<file path="src/rtl/alu_pkg.sv">
// Shared ALU definitions: alucontrol codes (also used by the decoder) and the
// execution-unit FSM state encoding.
package alu_pkg;

  localparam logic [3:0] ALU_AND   = 4'b0000;
  localparam logic [3:0] ALU_ADD   = 4'b0010;
  localparam logic [3:0] ALU_MUL   = 4'b0011;
  localparam logic [3:0] ALU_AUIPC = 4'b0100;
  localparam logic [3:0] ALU_BRSUB = 4'b0101;
  localparam logic [3:0] ALU_SUB   = 4'b0110;
  localparam logic [3:0] ALU_SLL   = 4'b0111;
  localparam logic [3:0] ALU_SLT   = 4'b1000;

  typedef enum logic {
    IDLE = 1'b0,
    MUL  = 1'b1
  } state_t;

endpackage

</file>
<file path="src/rtl/mul_iter.sv">
// Iterative shift-add multiplier: one partial-product step per cycle, fixed
// WIDTH iterations, low WIDTH bits of the product only.
module mul_iter #(
  parameter int unsigned WIDTH = 32
) (
  input  logic             clk,
  input  logic             reset,
  input  logic             load,
  input  logic             step,
  input  logic [WIDTH-1:0] multiplicand,
  input  logic [WIDTH-1:0] multiplier,
  output logic [WIDTH-1:0] product,
  output logic             last
);

  localparam int unsigned CW = $clog2(WIDTH);

  logic [WIDTH-1:0] mcand;
  logic [WIDTH-1:0] mplier;
  logic [WIDTH-1:0] acc;
  logic [CW-1:0]    count;

  // product is the accumulator after the current step, so the caller can
  // register it on the final iteration without an extra cycle.
  assign product = acc + (mplier[0] ? mcand : '0);
  assign last    = (count == CW'(WIDTH - 1));

  always_ff @(posedge clk) begin
    if (reset) begin
      mcand  <= '0;
      mplier <= '0;
      acc    <= '0;
      count  <= '0;
    end else if (load) begin
      mcand  <= multiplicand;
      mplier <= multiplier;
      acc    <= '0;
      count  <= '0;
    end else if (step) begin
      acc    <= product;
      mcand  <= mcand << 1;
      mplier <= mplier >> 1;
      count  <= count + 1'b1;
    end
  end

endmodule

</file>
<file path="src/rtl/alu_exec.sv">
// Registered RISC-V execution unit: single-cycle ALU ops plus an iterative
// multiply, under a start/busy/done handshake.
module alu_exec
  import alu_pkg::*;
#(
  parameter int unsigned WIDTH = 32
) (
  input  logic             clk,
  input  logic             reset,
  input  logic             start,
  input  logic [3:0]       alucontrol,
  input  logic [WIDTH-1:0] a,
  input  logic [WIDTH-1:0] b,
  output logic [WIDTH-1:0] result,
  output logic             zero,
  output logic             busy,
  output logic             done,
  output logic             illegal
);

  localparam int unsigned SHW = $clog2(WIDTH);

  state_t           state;
  state_t           state_next;
  logic [WIDTH-1:0] single_res;
  logic             single_ill;
  logic [WIDTH-1:0] res_d;
  logic             ill_d;
  logic             complete;
  logic             load;
  logic             step;
  logic             last;
  logic [WIDTH-1:0] product;

  always_comb begin
    single_res = '0;
    single_ill = 1'b0;
    case (alucontrol)
      ALU_AND:   single_res = a & b;
      ALU_ADD:   single_res = a + b;
      ALU_AUIPC: single_res = a + b;
      ALU_BRSUB: single_res = a - b;
      ALU_SUB:   single_res = a - b;
      ALU_SLL:   single_res = a << b[SHW-1:0];
      ALU_SLT:   single_res = {{(WIDTH-1){1'b0}}, ($signed(a) < $signed(b))};
      ALU_MUL:   single_res = '0;
      default:   single_ill = 1'b1;
    endcase
  end

  always_comb begin
    state_next = state;
    load       = 1'b0;
    step       = 1'b0;
    complete   = 1'b0;
    res_d      = single_res;
    ill_d      = single_ill;
    case (state)
      IDLE: begin
        if (start) begin
          if (alucontrol == ALU_MUL) begin
            load       = 1'b1;
            state_next = MUL;
          end else begin
            complete = 1'b1;
          end
        end
      end
      MUL: begin
        step = 1'b1;
        if (last) begin
          complete   = 1'b1;
          res_d      = product;
          ill_d      = 1'b0;
          state_next = IDLE;
        end
      end
      default: state_next = IDLE;
    endcase
  end

  assign busy = (state == MUL);

  always_ff @(posedge clk) begin
    if (reset) begin
      state   <= IDLE;
      result  <= '0;
      zero    <= 1'b1;
      done    <= 1'b0;
      illegal <= 1'b0;
    end else begin
      state <= state_next;
      done  <= complete;
      if (complete) begin
        result  <= res_d;
        zero    <= (res_d == '0);
        illegal <= ill_d;
      end
    end
  end

  mul_iter #(
    .WIDTH(WIDTH)
  ) u_mul (
    .clk          (clk),
    .reset        (reset),
    .load         (load),
    .step         (step),
    .multiplicand (a),
    .multiplier   (b),
    .product      (product),
    .last         (last)
  );

endmodule

</file>
<file path="config.mk">
export PLATFORM = asap7
export DESIGN_NAME = alu_exec
export DESIGN_NICKNAME = d
export VERILOG_FILES = /design/src/rtl/alu_pkg.sv /design/src/rtl/mul_iter.sv /design/src/rtl/alu_exec.sv
export SDC_FILE = /design/constraint.sdc
export NUM_CORES = 1
export LEC_CHECK = 0
export BUFFER_PORTS_ARGS = -buffer_cell BUFx2_ASAP7_75t_R
export CAP_MARGIN = 20
export CORE_ASPECT_RATIO = 0.6
export CORE_MARGIN = 2
export CORE_UTILIZATION = 57
export CORNER = TC
export CTS_CLUSTER_SIZE = 8
export DETAILED_ROUTE_END_ITERATION = 8
export PLACE_DENSITY = 0.91
export SYNTH_ARGS = -nofsm -noshare
export SYNTH_HDL_FRONTEND = slang
export SYNTH_SLANG_ARGS = --single-unit
</file>
<file path="constraint.sdc">
# times in ps, capacitances in fF
create_clock -name clk -period 665 [get_ports clk]
set_input_delay 99.75 -clock clk [delete_from_list [all_inputs] [get_ports clk]]
set_output_delay 99.75 -clock clk [all_outputs]
set_load 1 [all_outputs]
</file>
# Yosys cells after proc, flatten, opt, wreduce, memory -nomap -nowiden
# Index checks and enable logic that the tools add are counted.
# totals
output_inout_bits,36
word_cells,53
regBits,137
in_bits,71
# classes
bitwise_logic,2
addsub,4
order_cmp,1
reduce_logical,7
n_mux,21
n_shift,1
eq_ne,8
# ops
operator,n
2-to-1 mux 32 bit,7
case mux 32 bit (5 select lines),1
adder 32 bit,2
bitwise AND 32 bit,1
zero test 32 bit,1
< comparator 32 bit,1
<< shifter 32 x 5 -> 32 bit,1
subtractor 32 bit,1
"equality test 4 x 3 -> 1 bit, second input constant",4
2-to-1 mux 1 bit,11
"equality test 4 x 2 -> 1 bit, second input constant",2
OR reduction 8 bit,1
OR reduction 2 bit,3
"adder 5 x 1 -> 5 bit, second input constant",1
"equality test 5 bit, second input constant",1
"equality test 4 bit, second input constant",1
zero test 4 bit,1
case mux 1 bit (2 select lines),2
nonzero test 2 bit,1
NOT 1 bit,1

# Depth between registers and ports, before layout
# Gate-level depths: netlist of the first run.
# depth
depth_word,6
mapped_depth,18
depth_no_buf,14

# Modules after synthesis
# A second synthesis of the first run with hierarchy kept.
# unflattened
cells_unflattened,2372
area_unflattened_um2,269.570
# by_module_without_submodules
module,area_each_um2,cells_per_inst,seq_area_each_um2,n_inst
alu_exec,138.233,1297,10.498,1
mul_iter,131.337,1075,29.452,1

# Worst setup path before layout of the first run
# OpenSTA, ideal clock, no wires.
# synth_timing
path_kind,reg-to-reg
start,register u_mul.mplier[0]
end,register zero
path_stages_with_launch,19
synth_period_minus_slack_ps,678.4
t_arrival_ps,658.2
n_path_buf,4
setup_slack_ps,-13.4
setup_ps,20.3
required_ps,644.7
path_cell_list,DFFHQNx1 > BUFx2 > BUFx2 > BUFx2 > BUFx2 > OR2x2 > FAx1 > INVx1 > AO21x1 > AO221x1 > AO32x1 > OA211x2 > XNOR2x2 > AO32x1 > AND3x1 > AND5x1 > AND5x1 > AND4x1 > AO221x2
# synth_between
elab_chain_cells,5
# synth_rtl
item,line,rtl
start: declaration,mul_iter.sv:19,logic [WIDTH-1:0] mplier;
start signal: assignment,mul_iter.sv:36,mplier <= multiplier;
start signal: assignment,mul_iter.sv:42,mplier <= mplier >> 1;
2-to-1 mux 32 bit,mul_iter.sv:25,assign product = acc + (mplier[0] ? mcand : '0);
adder 32 bit,mul_iter.sv:25,
2-to-1 mux 32 bit,alu_exec.sv:71,if (last) begin
2-to-1 mux 32 bit,alu_exec.sv:58,case (state)
zero test 32 bit,alu_exec.sv:96,zero <= (res_d == '0);
end signal: assignment,alu_exec.sv:96,
end: declaration,alu_exec.sv:15,"output logic zero,"
# No other way between the ends.
# A chain may end at the register's enable or synchronous reset.

# Worst setup path in the final report of the first run
# Ends and elaborated chain as after synthesis.

==> results.py, run 1 <==
metrics = {
    "sta": {
        "slew_viol_final": 0,
        "worst_pin_slew_ps": 233,
        "period_share": 0.905,
        "finalHoldViolCount": 0,
        "fmax_mhz": 1660,
        "fin_setup_tns_ps": 0,
        "layout_min_cycle_time_ps": 602,
        "skew_ps": 10.0,
        "rsz0062_at_grt": "false",
        "setup_viol": 0,
        "slew_headroom": 0.272,
    },
    "layout": {
        "drive_gt1_frac": 0.434,
        "postLayoutCellArea_um2": 270,
        "finalNonFillerCells": 2440,
        "nNetsFinal": 2350,
        "n_antenna_cell": 0,
        "syn2layout_area_growth_pct": 3.49,
        "nFillCells": 2047,
    },
    "logic_synthesis": {
        "synthAdderAreaFrac": 0.0360,
        "syn_inst": 2308,
        "yosysWarnings": 1,
        "ys_types": 47,
        "synth_xor_xnor_area_share": 0.0959,
        "synth_top_area_share": 0.153,
        "yosysSeqAreaShare": 0.153,
        "synth_fp_nets": 2382,
        "synth_comb_area_leader": "compound AO/OA/AOI/OAI gates",
        "yosys.area.top_type": "DFFHQNx1",
        "yosys_register_bits": 137,
        "synth_area_um2": 261,
        "synth_compound_area_frac": 0.335,
        "ys_top_cells_by_area": "DFFHQNx1, XNOR2x2, OA21x2, AND2x2, NOR2x1",
        "synthSimpleGateAreaFrac": 0.295,
        "syn_avg_cell_area_um2": 0.113,
    },
    "floorplanning": {
        "fp.dieW_um": 31.6,
        "core_area_um2": 446,
        "die-area_um2": 650,
        "die_h_um": 20.6,
        "rows": 60,
        "ios": 107,
        "start_util": 0.585,
    },
    "power_and_ir_drop": {
        "powerDensity_nw_per_um2": 3440,
        "max-vdd-ir-drop_mv": 2.68,
        "p_leak_nw": 255,
    },
    "setup_path": {
        "cp.arrival_ps": 667,
        "r2r_start": "u_mul.mplier[0]",
        "crit_chain": "OR3x2, FAx1, INVx1, AO21x1, AO221x1, AO32x1, OA211x2, OAI21x1, XNOR2x2, OAI22x1, AND5x1, AND5x1, AND4x1, AO221x2",
        "worst_ep_required_time_ps": 731,
        "critPathBufInv": 1,
        "crit_fanout": 5,
        "critPathKind": "register to register",
        "crit_family": "compound AO/OA/AOI/OAI gates",
        "setup.worst_path.end_class": "register",
        "cp-startpoint": "u_mul.mplier[0]",
        "startpoint_type": "register",
        "crit_top_cell": "AND5x1",
        "slowest_stage": "DFFHQNx3",
        "cpPeakStageDelay_ps": 80,
    },
    "routing": {
        "vias_per_cell": 9.68,
        "drt_iter0_markers": 859,
        "first_pass_iters": 4,
        "drc": 0,
        "antenna_left": 0,
        "post_drt_wl_per_cell_um": 3.22,
        "wirelength_mm": 7.85,
        "route.vias.total": 23617,
    },
    "grt": {
        "top_usage_layer": "M2",
        "grt_pass1_vias": 20114,
        "grt_util_all_layers": 0.138,
        "grtUsagem2": 0.320,
        "grt_use_m3": 0.244,
        "grt_max_degree": 66,
        "grt_overflow": 0,
        "grt_pass1_wl_mm": 11.5,
        "m4_usage": 0.0786,
    },
    "cts": {
        "postCtsResizedCells": 0,
        "clk_latency_ps": 86,
        "cts_made_buffers": 17,
        "cts_sinks": 137,
        "cts_hold_buf": 0,
        "postCtsSetupBuffers": 0,
        "cts_buffer_depth": 2,
        "cts_max_level": 4,
        "cts_tree": "built",
        "path_clk_slew_ps": 14,
        "cts-root-buf": "BUFx8",
    },
    "place": {
        "gp_congestion": 0.697,
        "placed_area_um2": 262,
        "io_buffer_count": 106,
        "place_inst": 2408,
        "hpwl_mm": 6.09,
    },
    "min_path": {
        "hp-start": "b[31]",
        "hold_path_class": "input port to register",
    },
    "run_status": {
        "status": "completed",
    },
    "job": {
        "cap_violations": 0,
    },
}
[layer usage]
layer  part of all wire  routed length, um
M4                 0.23               1840
M3                 0.42               3310
M7                    0                  0
M5                0.044                346
M6               0.0036                 28
M2                 0.30               2320
[layout make-up]
type                            count  area [um2]  area share
Multi-Input combinational cell   1800         199       0.736
Sequential cell                   137        40.0       0.148
Timing Repair Buffer              140        11.1      0.0410
Inverter                          180        7.89      0.0292
Clock buffer                       24        7.12      0.0263
Tap cell                          151        4.40      0.0163
Clock inverter                      8       0.802     0.00297
[worst paths after layout]
kind / end / slack, ps / depth (start not counted)
setup / recovery: zero / 63 / 14
hold / removal: u_mul.mplier[31] / 53 / 3
setup reg to reg: zero / 63 / 14
hold reg to reg: u_mul.mplier[31] / 68 / 2
[per-stage QoR]
step | power (mW) | worst slack (ps) | hold WS, ps | utilization
final | 0.929 | 63.4 | 53.2 | 0.605
after global routing | 0.942 | 55.3 | 54.0 | 0.605
after CTS | 0.920 | 77.4 | 47.8 | 0.605
after detailed placement | 0.560 | 59.7 | 67.0 | 0.587
after global placement | 0.555 | 68.8 | 67.3 | 0.587
after floorplan | 0.513 | 0.0537 | 63.9 | -
[kinds of logic (layout without fill, tap and decap cells)]
family / after synthesis / count (layout)
XOR/XNOR: 156 / 156
AND/OR/NAND/NOR: 845 / 845
AO/OA/AOI/OAI: 729 / 729
flip-flops: 137 / 137
adder cells (fa/ha/maj): 70 / 70
buffers and inverters: 371 / 352
[placed cells by master, fill, tap and decap left out, types with 67 or more instances in the layout]
cell type and instances:
AND2x2 165, AND3x1 97, AO21x1 159, BUFx2 105, DFFHQNx1 135, INVx1 179
MAJx2 67, NAND2x1 136, NOR2x1 165, OA211x2 96, OA21x2 182, OR3x1 105
XNOR2x2 122
[flip-flops by register name (all words and copies together), names as in the netlist]
register	count
done	1
busy	1
result	32
u_mul.count	5
u_mul.acc	32
zero	1
u_mul.mcand	32
illegal	1
u_mul.mplier	32
[power by group]
group | switching (mW) | internal [mW] | leakage (nW)
Combinational | 0.172 | 0.132 | 212
Clock | 0.132 | 0.235 | 12.2
Sequential | 0.00447 | 0.254 | 30.3
[cells in the mapped netlist, drive strengths merged]
cell / instances
DFFHQN: 137
AO211: 8
OA31: 6
AO32: 17
OR5: 22
AO221: 34
AOI21: 45
NAND2: 136
AND3: 97
OAI22: 9
FA: 3
OA21: 182
AO21: 159
XNOR2: 123
NOR2: 165
AO22: 10
XOR2: 33
NAND3: 11
AOI22: 26
OAI21: 34
OA22: 45
INV: 180
OA33: 8
AND2: 166
OR2: 57
OA222: 6
AND5: 7
OA221: 4
OR4: 40
OA211: 96
AOI221: 10
NOR3: 4
BUF: 191
MAJ: 67
AO31: 14
OR3: 106
AOI211: 15
AO222: 1
AND4: 34
[tightest hold or removal path, stage by stage]
cell and delay (ps):
BUFx2 21, NAND2x1 16, AOI21x1 11
(Power assumes the default switching activity.)
==> run 2: changes to the inputs <==
Settings changed: CORE_UTILIZATION 57 to 65, CTS_CLUSTER_SIZE 8 to not set, PLACE_DENSITY 0.91 to 0.95, SYNTH_HIERARCHICAL set to 1, SYNTH_MINIMUM_KEEP_SIZE set to 0.
Clock period 665 ps to 775 ps, I/O delays scaled along.
==> run 2 against run 1 <==
  * The run now ends with slew limit unresolved
  * Die area shrank 7.9%
  * Design area up 1.2%
  * Wire length up 2.0%
  * Register-to-register slack lost 33 ps
  * Hold slack better by 9.2 ps
  * Sequential share of layout area fell by 0.19 points
  * Cell count up 1.2%
  * Global-route usage is 1.5 points higher
  * Count of clock-buffer cells in the layout shrank 2
  * Maximum frequency fell by 19%
  * First-iteration DRC count is 1.6% higher
  * Largest cell class unchanged
  * Largest power group unchanged
  * Highest routed layer unchanged
==> results.py, run 2 <==
metrics = {
    "cts": {
        "cts_hold_buf": 0,
        "path_clk_slew_ps": 15,
        "clk_latency_ps": 85,
        "postCtsSetupBuffers": 0,
        "cts_sinks": 137,
        "cts-root-buf": "BUFx8",
        "postCtsResizedCells": 0,
        "cts_tree": "built",
        "cts_buffer_depth": 2,
        "cts_made_buffers": 17,
        "cts_max_level": 4,
    },
    "setup_path": {
        "slowest_stage": "INVx2",
        "crit_chain": "BUFx6f, INVx2, OA21x2, OR3x1, AO32x1, AO221x1, AO21x1, AO21x1, AND2x2, INVx1, AOI22x1, AOI22x1, AND5x1, AND5x1, AND5x1, AO221x2",
        "setup.worst_path.end_class": "register",
        "crit_top_cell": "AND5x1",
        "crit_family": "compound AO/OA/AOI/OAI gates",
        "critPathBufInv": 3,
        "crit_fanout": 88,
        "cp.arrival_ps": 814,
        "cpPeakStageDelay_ps": 108,
        "worst_ep_required_time_ps": 844,
        "startpoint_type": "register",
        "critPathKind": "register to register",
    },
    "power_and_ir_drop": {
        "power_switching_uw": 271,
        "power_frac_seq": 0.292,
        "p_int_uw": 523,
        "max-vdd-ir-drop_mv": 2.29,
        "p_leak_nw": 252,
        "powerDensity_nw_per_um2": 2910,
        "comb_power_share": 0.346,
        "clock_power_share": 0.362,
        "switching_share": 0.341,
    },
    "place": {
        "place_ws_ps": 99.3,
        "io_buffer_count": 106,
        "place_inst": 2440,
        "placed_area_um2": 266,
        "hpwl_mm": 6.19,
        "gp_congestion": 0.716,
    },
    "logic_synthesis": {
        "syn_avg_cell_area_um2": 0.114,
        "synth_area_um2": 270,
        "synthSimpleGateAreaFrac": 0.290,
        "yosys.area.top_type": "DFFHQNx1",
        "async_reset_ff_frac": 0,
        "synth_fp_nets": 2446,
        "yosys-top-cells-count": "INVx1, NAND2x1, AND2x2",
        "ys.flop_type": "DFFHQNx1",
        "yosys_register_bits": 137,
        "ys_types": 52,
        "synth_xor_xnor_area_share": 0.0957,
        "yosysWarnings": 33,
        "synth_comb_area_leader": "compound AO/OA/AOI/OAI gates",
        "synth_top_area_share": 0.148,
        "synth.most_common_cell": "INVx1",
        "ys_top_cells_by_area": "DFFHQNx1, OA211x2, NAND2x1, AND2x2, XNOR2x2",
        "yosysSeqAreaShare": 0.148,
        "synth_compound_area_frac": 0.335,
        "synthAdderAreaFrac": 0.0315,
        "syn_inst": 2372,
    },
    "routing": {
        "vias_per_cell": 9.65,
        "first_pass_iters": 4,
        "wirelength_mm": 8.01,
        "drt_iter0_markers": 873,
        "drc": 0,
        "post_drt_wl_per_cell_um": 3.24,
        "antenna_left": 0,
        "route.vias.total": 23843,
    },
    "floorplanning": {
        "die_h_um": 19.8,
        "die-area_um2": 599,
        "fp.dieW_um": 30.3,
        "rows": 57,
        "core_area_um2": 403,
        "ios": 107,
        "start_util": 0.669,
    },
    "sta": {
        "fin_setup_tns_ps": 0,
        "skew_ps": 10.1,
        "layout_min_cycle_time_ps": 745,
        "period_share": 0.961,
        "slew_headroom": -0.0314,
        "fmax_mhz": 1340,
        "finalHoldViolCount": 0,
        "worst_pin_slew_ps": 330,
        "layout_setup_ws_ps": 29.9,
        "setup_viol": 0,
        "slew_viol_final": 20,
        "rsz0062_at_grt": "false",
    },
    "layout": {
        "postLayoutCellArea_um2": 273,
        "nFillCells": 1811,
        "n_antenna_cell": 0,
        "nNetsFinal": 2390,
        "layout_common_cells": "INVx1, NAND2x1, AND2x2",
        "finalNonFillerCells": 2470,
        "drive_gt1_frac": 0.394,
        "syn2layout_area_growth_pct": 1.37,
        "final_common_cell": "INVx1",
    },
    "grt": {
        "grt_util_all_layers": 0.153,
        "grt_max_degree": 89,
        "grt_pass1_wl_mm": 11.7,
        "grt_overflow": 0,
        "grt_pass1_vias": 20332,
    },
    "run_status": {
        "status": "complete, but fails checks",
        "violations": "slew limit",
    },
    "job": {
        "cap_violations": 0,
    },
    "min_path": {
        "hold_path_class": "input port to register",
    },
}
[run 2: worst paths after layout]
path | startpoint | endpoint | slack, ps | depth (start not counted)
worst min-delay path | b[25] | u_mul/mplier[25] | 62 | 3
worst max register to register | u_mul/mplier[0] | zero | 30 | 16
worst min register to register | result[2] | result[2] | 64 | 1
worst max-delay path | u_mul/mplier[0] | zero | 30 | 16
[run 2: logic make-up (layout without fill, tap and decap cells)]
family | after synthesis | after routing
AND/OR/NAND/NOR | 860 | 860
buffers and inverters | 413 | 368
AO/OA/AOI/OAI | 739 | 739
flip-flops | 137 | 137
adder cells (fa/ha/maj) | 63 | 63
XOR/XNOR | 160 | 160
[run 2: cell type report]
class,count,area (um2),area share
multi-input cells,1822,203,0.742
flip-flops and latches,137,40.0,0.146
repair buffers,130,10.1,0.0369
inverters,208,9.17,0.0336
clock buffers,22,6.39,0.0234
well taps,143,4.17,0.0153
clock inverters,8,0.700,0.00256
[run 2: worst register-to-register path: stages, from the launching register on]
cell,delay (ps)
DFFHQNx3,68
BUFx6f,39
INVx2,182
OA21x2,47
OR3x1,30
AO32x1,46
AO221x1,41
AO21x1,28
AO21x1,25
AND2x2,21
INVx1,11
AOI22x1,19
AOI22x1,24
AND5x1,42
AND5x1,42
AND5x1,42
AO221x2,29
[run 2: per-stage QoR]
| step | utilization | total power, mW | hold slack, ps |
|---|---|---|---|
| floorplan | - | 0.465 | 55.8 |
| global placement | 0.660 | 0.499 | 59.5 |
| detailed placement | 0.660 | 0.503 | 63.0 |
| CTS | 0.678 | 0.784 | 52.1 |
| global route | 0.678 | 0.805 | 59.9 |
| finish | 0.678 | 0.795 | 62.4 |
[run 2: power by group through the flow]
stage	registers (mW)	logic, mW	clock network, mW
6_report	0.232	0.275	0.287
5_1_grt	0.232	0.280	0.293
4_1_cts	0.232	0.267	0.285
3_5_place_dp	0.238	0.266	0
3_3_place_gp	0.237	0.262	0
2_1_floorplan	0.232	0.233	0
[run 2: per-layer routing]
layer  wire [um]  GRT usage  up-vias
M7             0          0        -
M6            92    0.00644        0
M5           271     0.0297       68
M4          2040      0.105      386
M3          3230      0.264     3106
M2          2380      0.353    12079
M1             -          -     8204
==> run 3: changes to the inputs <==
Settings changed: CORE_MARGIN 2 to not set, CTS_BUF_LIST set to BUFx2_ASAP7_75t_R.
==> run 3 against run 2 <==
  * The run now ends clean
  * Utilization down 2.3 points
  * Count of clock-buffer cells in the layout decreased by 5
  * Die area down 16%
  * Worst setup slack better by 69 ps
  * Largest cell class unchanged
  * Largest power group is now combinational cells
==> results.py, run 3 (synthesized netlist as in run 2, its figures left out) <==
metrics = {
    "setup_path": {
        "r2r_start": "u_mul/mplier[0]",
        "rrSetupSlack_ps": 99,
        "critPathKind": "register to register",
        "reg2regPathDepth": 14,
        "slowest_stage": "DFFHQNx3",
        "r2r_end": "zero",
        "crit_fanout": 89,
        "startpoint_type": "register",
        "cp.arrival_ps": 754,
        "cpPeakStageDelay_ps": 75,
        "crit_chain": "BUFx6f, INVx2, BUFx3, AOI22x1, AO32x1, AOI221x1, OAI21x1, XNOR2x2, INVx1, AO32x1, AND4x1, AND5x1, AND5x1, AO221x2",
        "worst_ep_required_time_ps": 852,
        "setup.worst_path.end_class": "register",
        "critPathBufInv": 4,
        "crit_family": "compound AO/OA/AOI/OAI gates",
    },
    "floorplanning": {
        "die_h_um": 17.8,
        "fp.dieW_um": 28.3,
        "die-area_um2": 503,
        "rows": 58,
        "ios": 107,
        "start_util": 0.656,
        "core_area_um2": 411,
    },
    "layout": {
        "n_antenna_cell": 0,
        "syn2layout_area_growth_pct": -0.168,
        "nNetsFinal": 2392,
        "drive_gt1_frac": 0.395,
        "final_common_cell": "INVx1",
        "nFillCells": 1914,
        "layout_common_cells": "INVx1, NAND2x1, AND2x2",
    },
    "sta": {
        "setup_viol": 0,
        "worst_pin_slew_ps": 255,
        "layout_min_cycle_time_ps": 676,
        "fmax_mhz": 1480,
        "fin_setup_tns_ps": 0,
        "slew_viol_final": 0,
        "finalHoldViolCount": 0,
        "period_share": 0.872,
        "skew_ps": 8.50,
        "slew_headroom": 0.204,
        "holdWs_ps": 46.6,
        "rsz0062_at_grt": "false",
    },
    "run_status": {
        "status": "completed",
    },
    "place": {
        "gp_congestion": 0.742,
        "hpwl_mm": 6.10,
        "io_buffer_count": 106,
    },
    "routing": {
        "route.vias.total": 23692,
        "post_drt_wl_per_cell_um": 3.11,
        "drc": 0,
        "vias_per_cell": 9.56,
        "wl_m3_mm": 3.13,
        "antenna_left": 0,
        "first_pass_iters": 4,
        "wl_m4_mm": 2.01,
        "drt_iter0_markers": 861,
        "drt-m2-wl_mm": 2.34,
        "wirelength_mm": 7.72,
    },
    "power_and_ir_drop": {
        "p_leak_nw": 244,
        "powerDensity_nw_per_um2": 2330,
        "max-vdd-ir-drop_mv": 1.42,
    },
    "cts": {
        "cts_hold_buf": 0,
        "cts_sinks": 137,
        "postCtsResizedCells": 0,
        "cts_buffer_depth": 2,
        "postCtsSetupBuffers": 0,
        "cts_made_buffers": 17,
        "clk_latency_ps": 93,
        "cts_max_level": 4,
        "path_clk_slew_ps": 45,
        "cts-root-buf": "BUFx2",
        "cts_tree": "built",
    },
    "grt": {
        "grt_pass1_wl_mm": 11.2,
        "grt_overflow": 0,
        "grt_max_degree": 90,
        "grt_pass1_vias": 20084,
        "grt_util_all_layers": 0.177,
    },
    "job": {
        "cap_violations": 0,
    },
    "min_path": {
        "hp-start": "b[21]",
        "whs_path_depth": 3,
        "hold_path_class": "input port to register",
        "whs_endpoint": "u_mul/mplier[21]",
    },
}
[run 3: cell types whose count changed in the layout (fill, tap and decap cells not counted)]
cell,before,now
INVx6,0,2
BUFx24,1,0
BUFx4f,2,0
BUFx8,1,0
INVx4,0,5
BUFx16f,16,0
BUFx2,105,122
BUFx6f,4,5
INVx3,6,5
INVx2,1,4
INVx5,4,2
BUFx10,2,1
[run 3: report_power, final]
part           leakage (nW)  internal [mW]  switching [mW]
logic                   212          0.122           0.153
registers              30.3          0.219         0.00939
clock network          2.62         0.0313          0.0923
total                   244          0.372           0.254
[run 3: worst max path at each step]
| stage | start | end | slack (ps) | cells past startpoint |
|---|---|---|---|---|
| 5_1_grt | u_mul/mplier[0] | zero | 110 | 14 |
| 6_report | u_mul/mplier[0] | zero | 99 | 14 |
| 4_1_cts | u_mul/mplier[0] | zero | 144 | 14 |
| 3_3_place_gp | b[0] | zero | 152 | 15 |
| 3_5_place_dp | b[1] | zero | 145 | 14 |
| 2_1_floorplan | u_mul/mplier[0] | zero | 54 | 23 |
[run 3: layout make-up]
class / instances / area [um2] / area share
well taps: 146 / 4.26 / 0.0158
multi-input cells: 1822 / 203 / 0.753
clock inverters: 15 / 1.27 / 0.00471
clock buffers: 17 / 1.24 / 0.00461
flip-flops and latches: 137 / 40.0 / 0.149
repair buffers: 132 / 10.4 / 0.0387
inverters: 208 / 9.17 / 0.0341
[run 3: metal layers]
layer  part of all wire  vias up  GRT usage
M3                 0.41     3060      0.297
M4                 0.26      337      0.125
M6               0.0087        0    0.00110
M7                    0        -          0
M1                    -     8208          -
M5                0.022       73     0.0244
M2                 0.30    12014      0.430
[run 3: worst reg2reg max path, stage by stage (launching register included)]
cell	delay, ps
DFFHQNx3	75
BUFx6f	51
INVx2	96
BUFx3	48
AOI22x1	28
AO32x1	46
AOI221x1	40
OAI21x1	42
XNOR2x2	45
INVx1	9
AO32x1	35
AND4x1	36
AND5x1	42
AND5x1	41
AO221x2	29
[run 3: per-stage QoR]
step                      worst slack, ps  cells   util  cell area, um2  total power [mW]
after floorplan                      53.7   2372      -             270             0.465
after global placement                152   2445  0.649             267             0.499
after detailed placement              145   2445  0.649             267             0.504
after CTS                             144   2477  0.655             269             0.616
after global routing                  110   2477  0.655             269             0.637
final                                99.0   2477  0.655             269             0.627
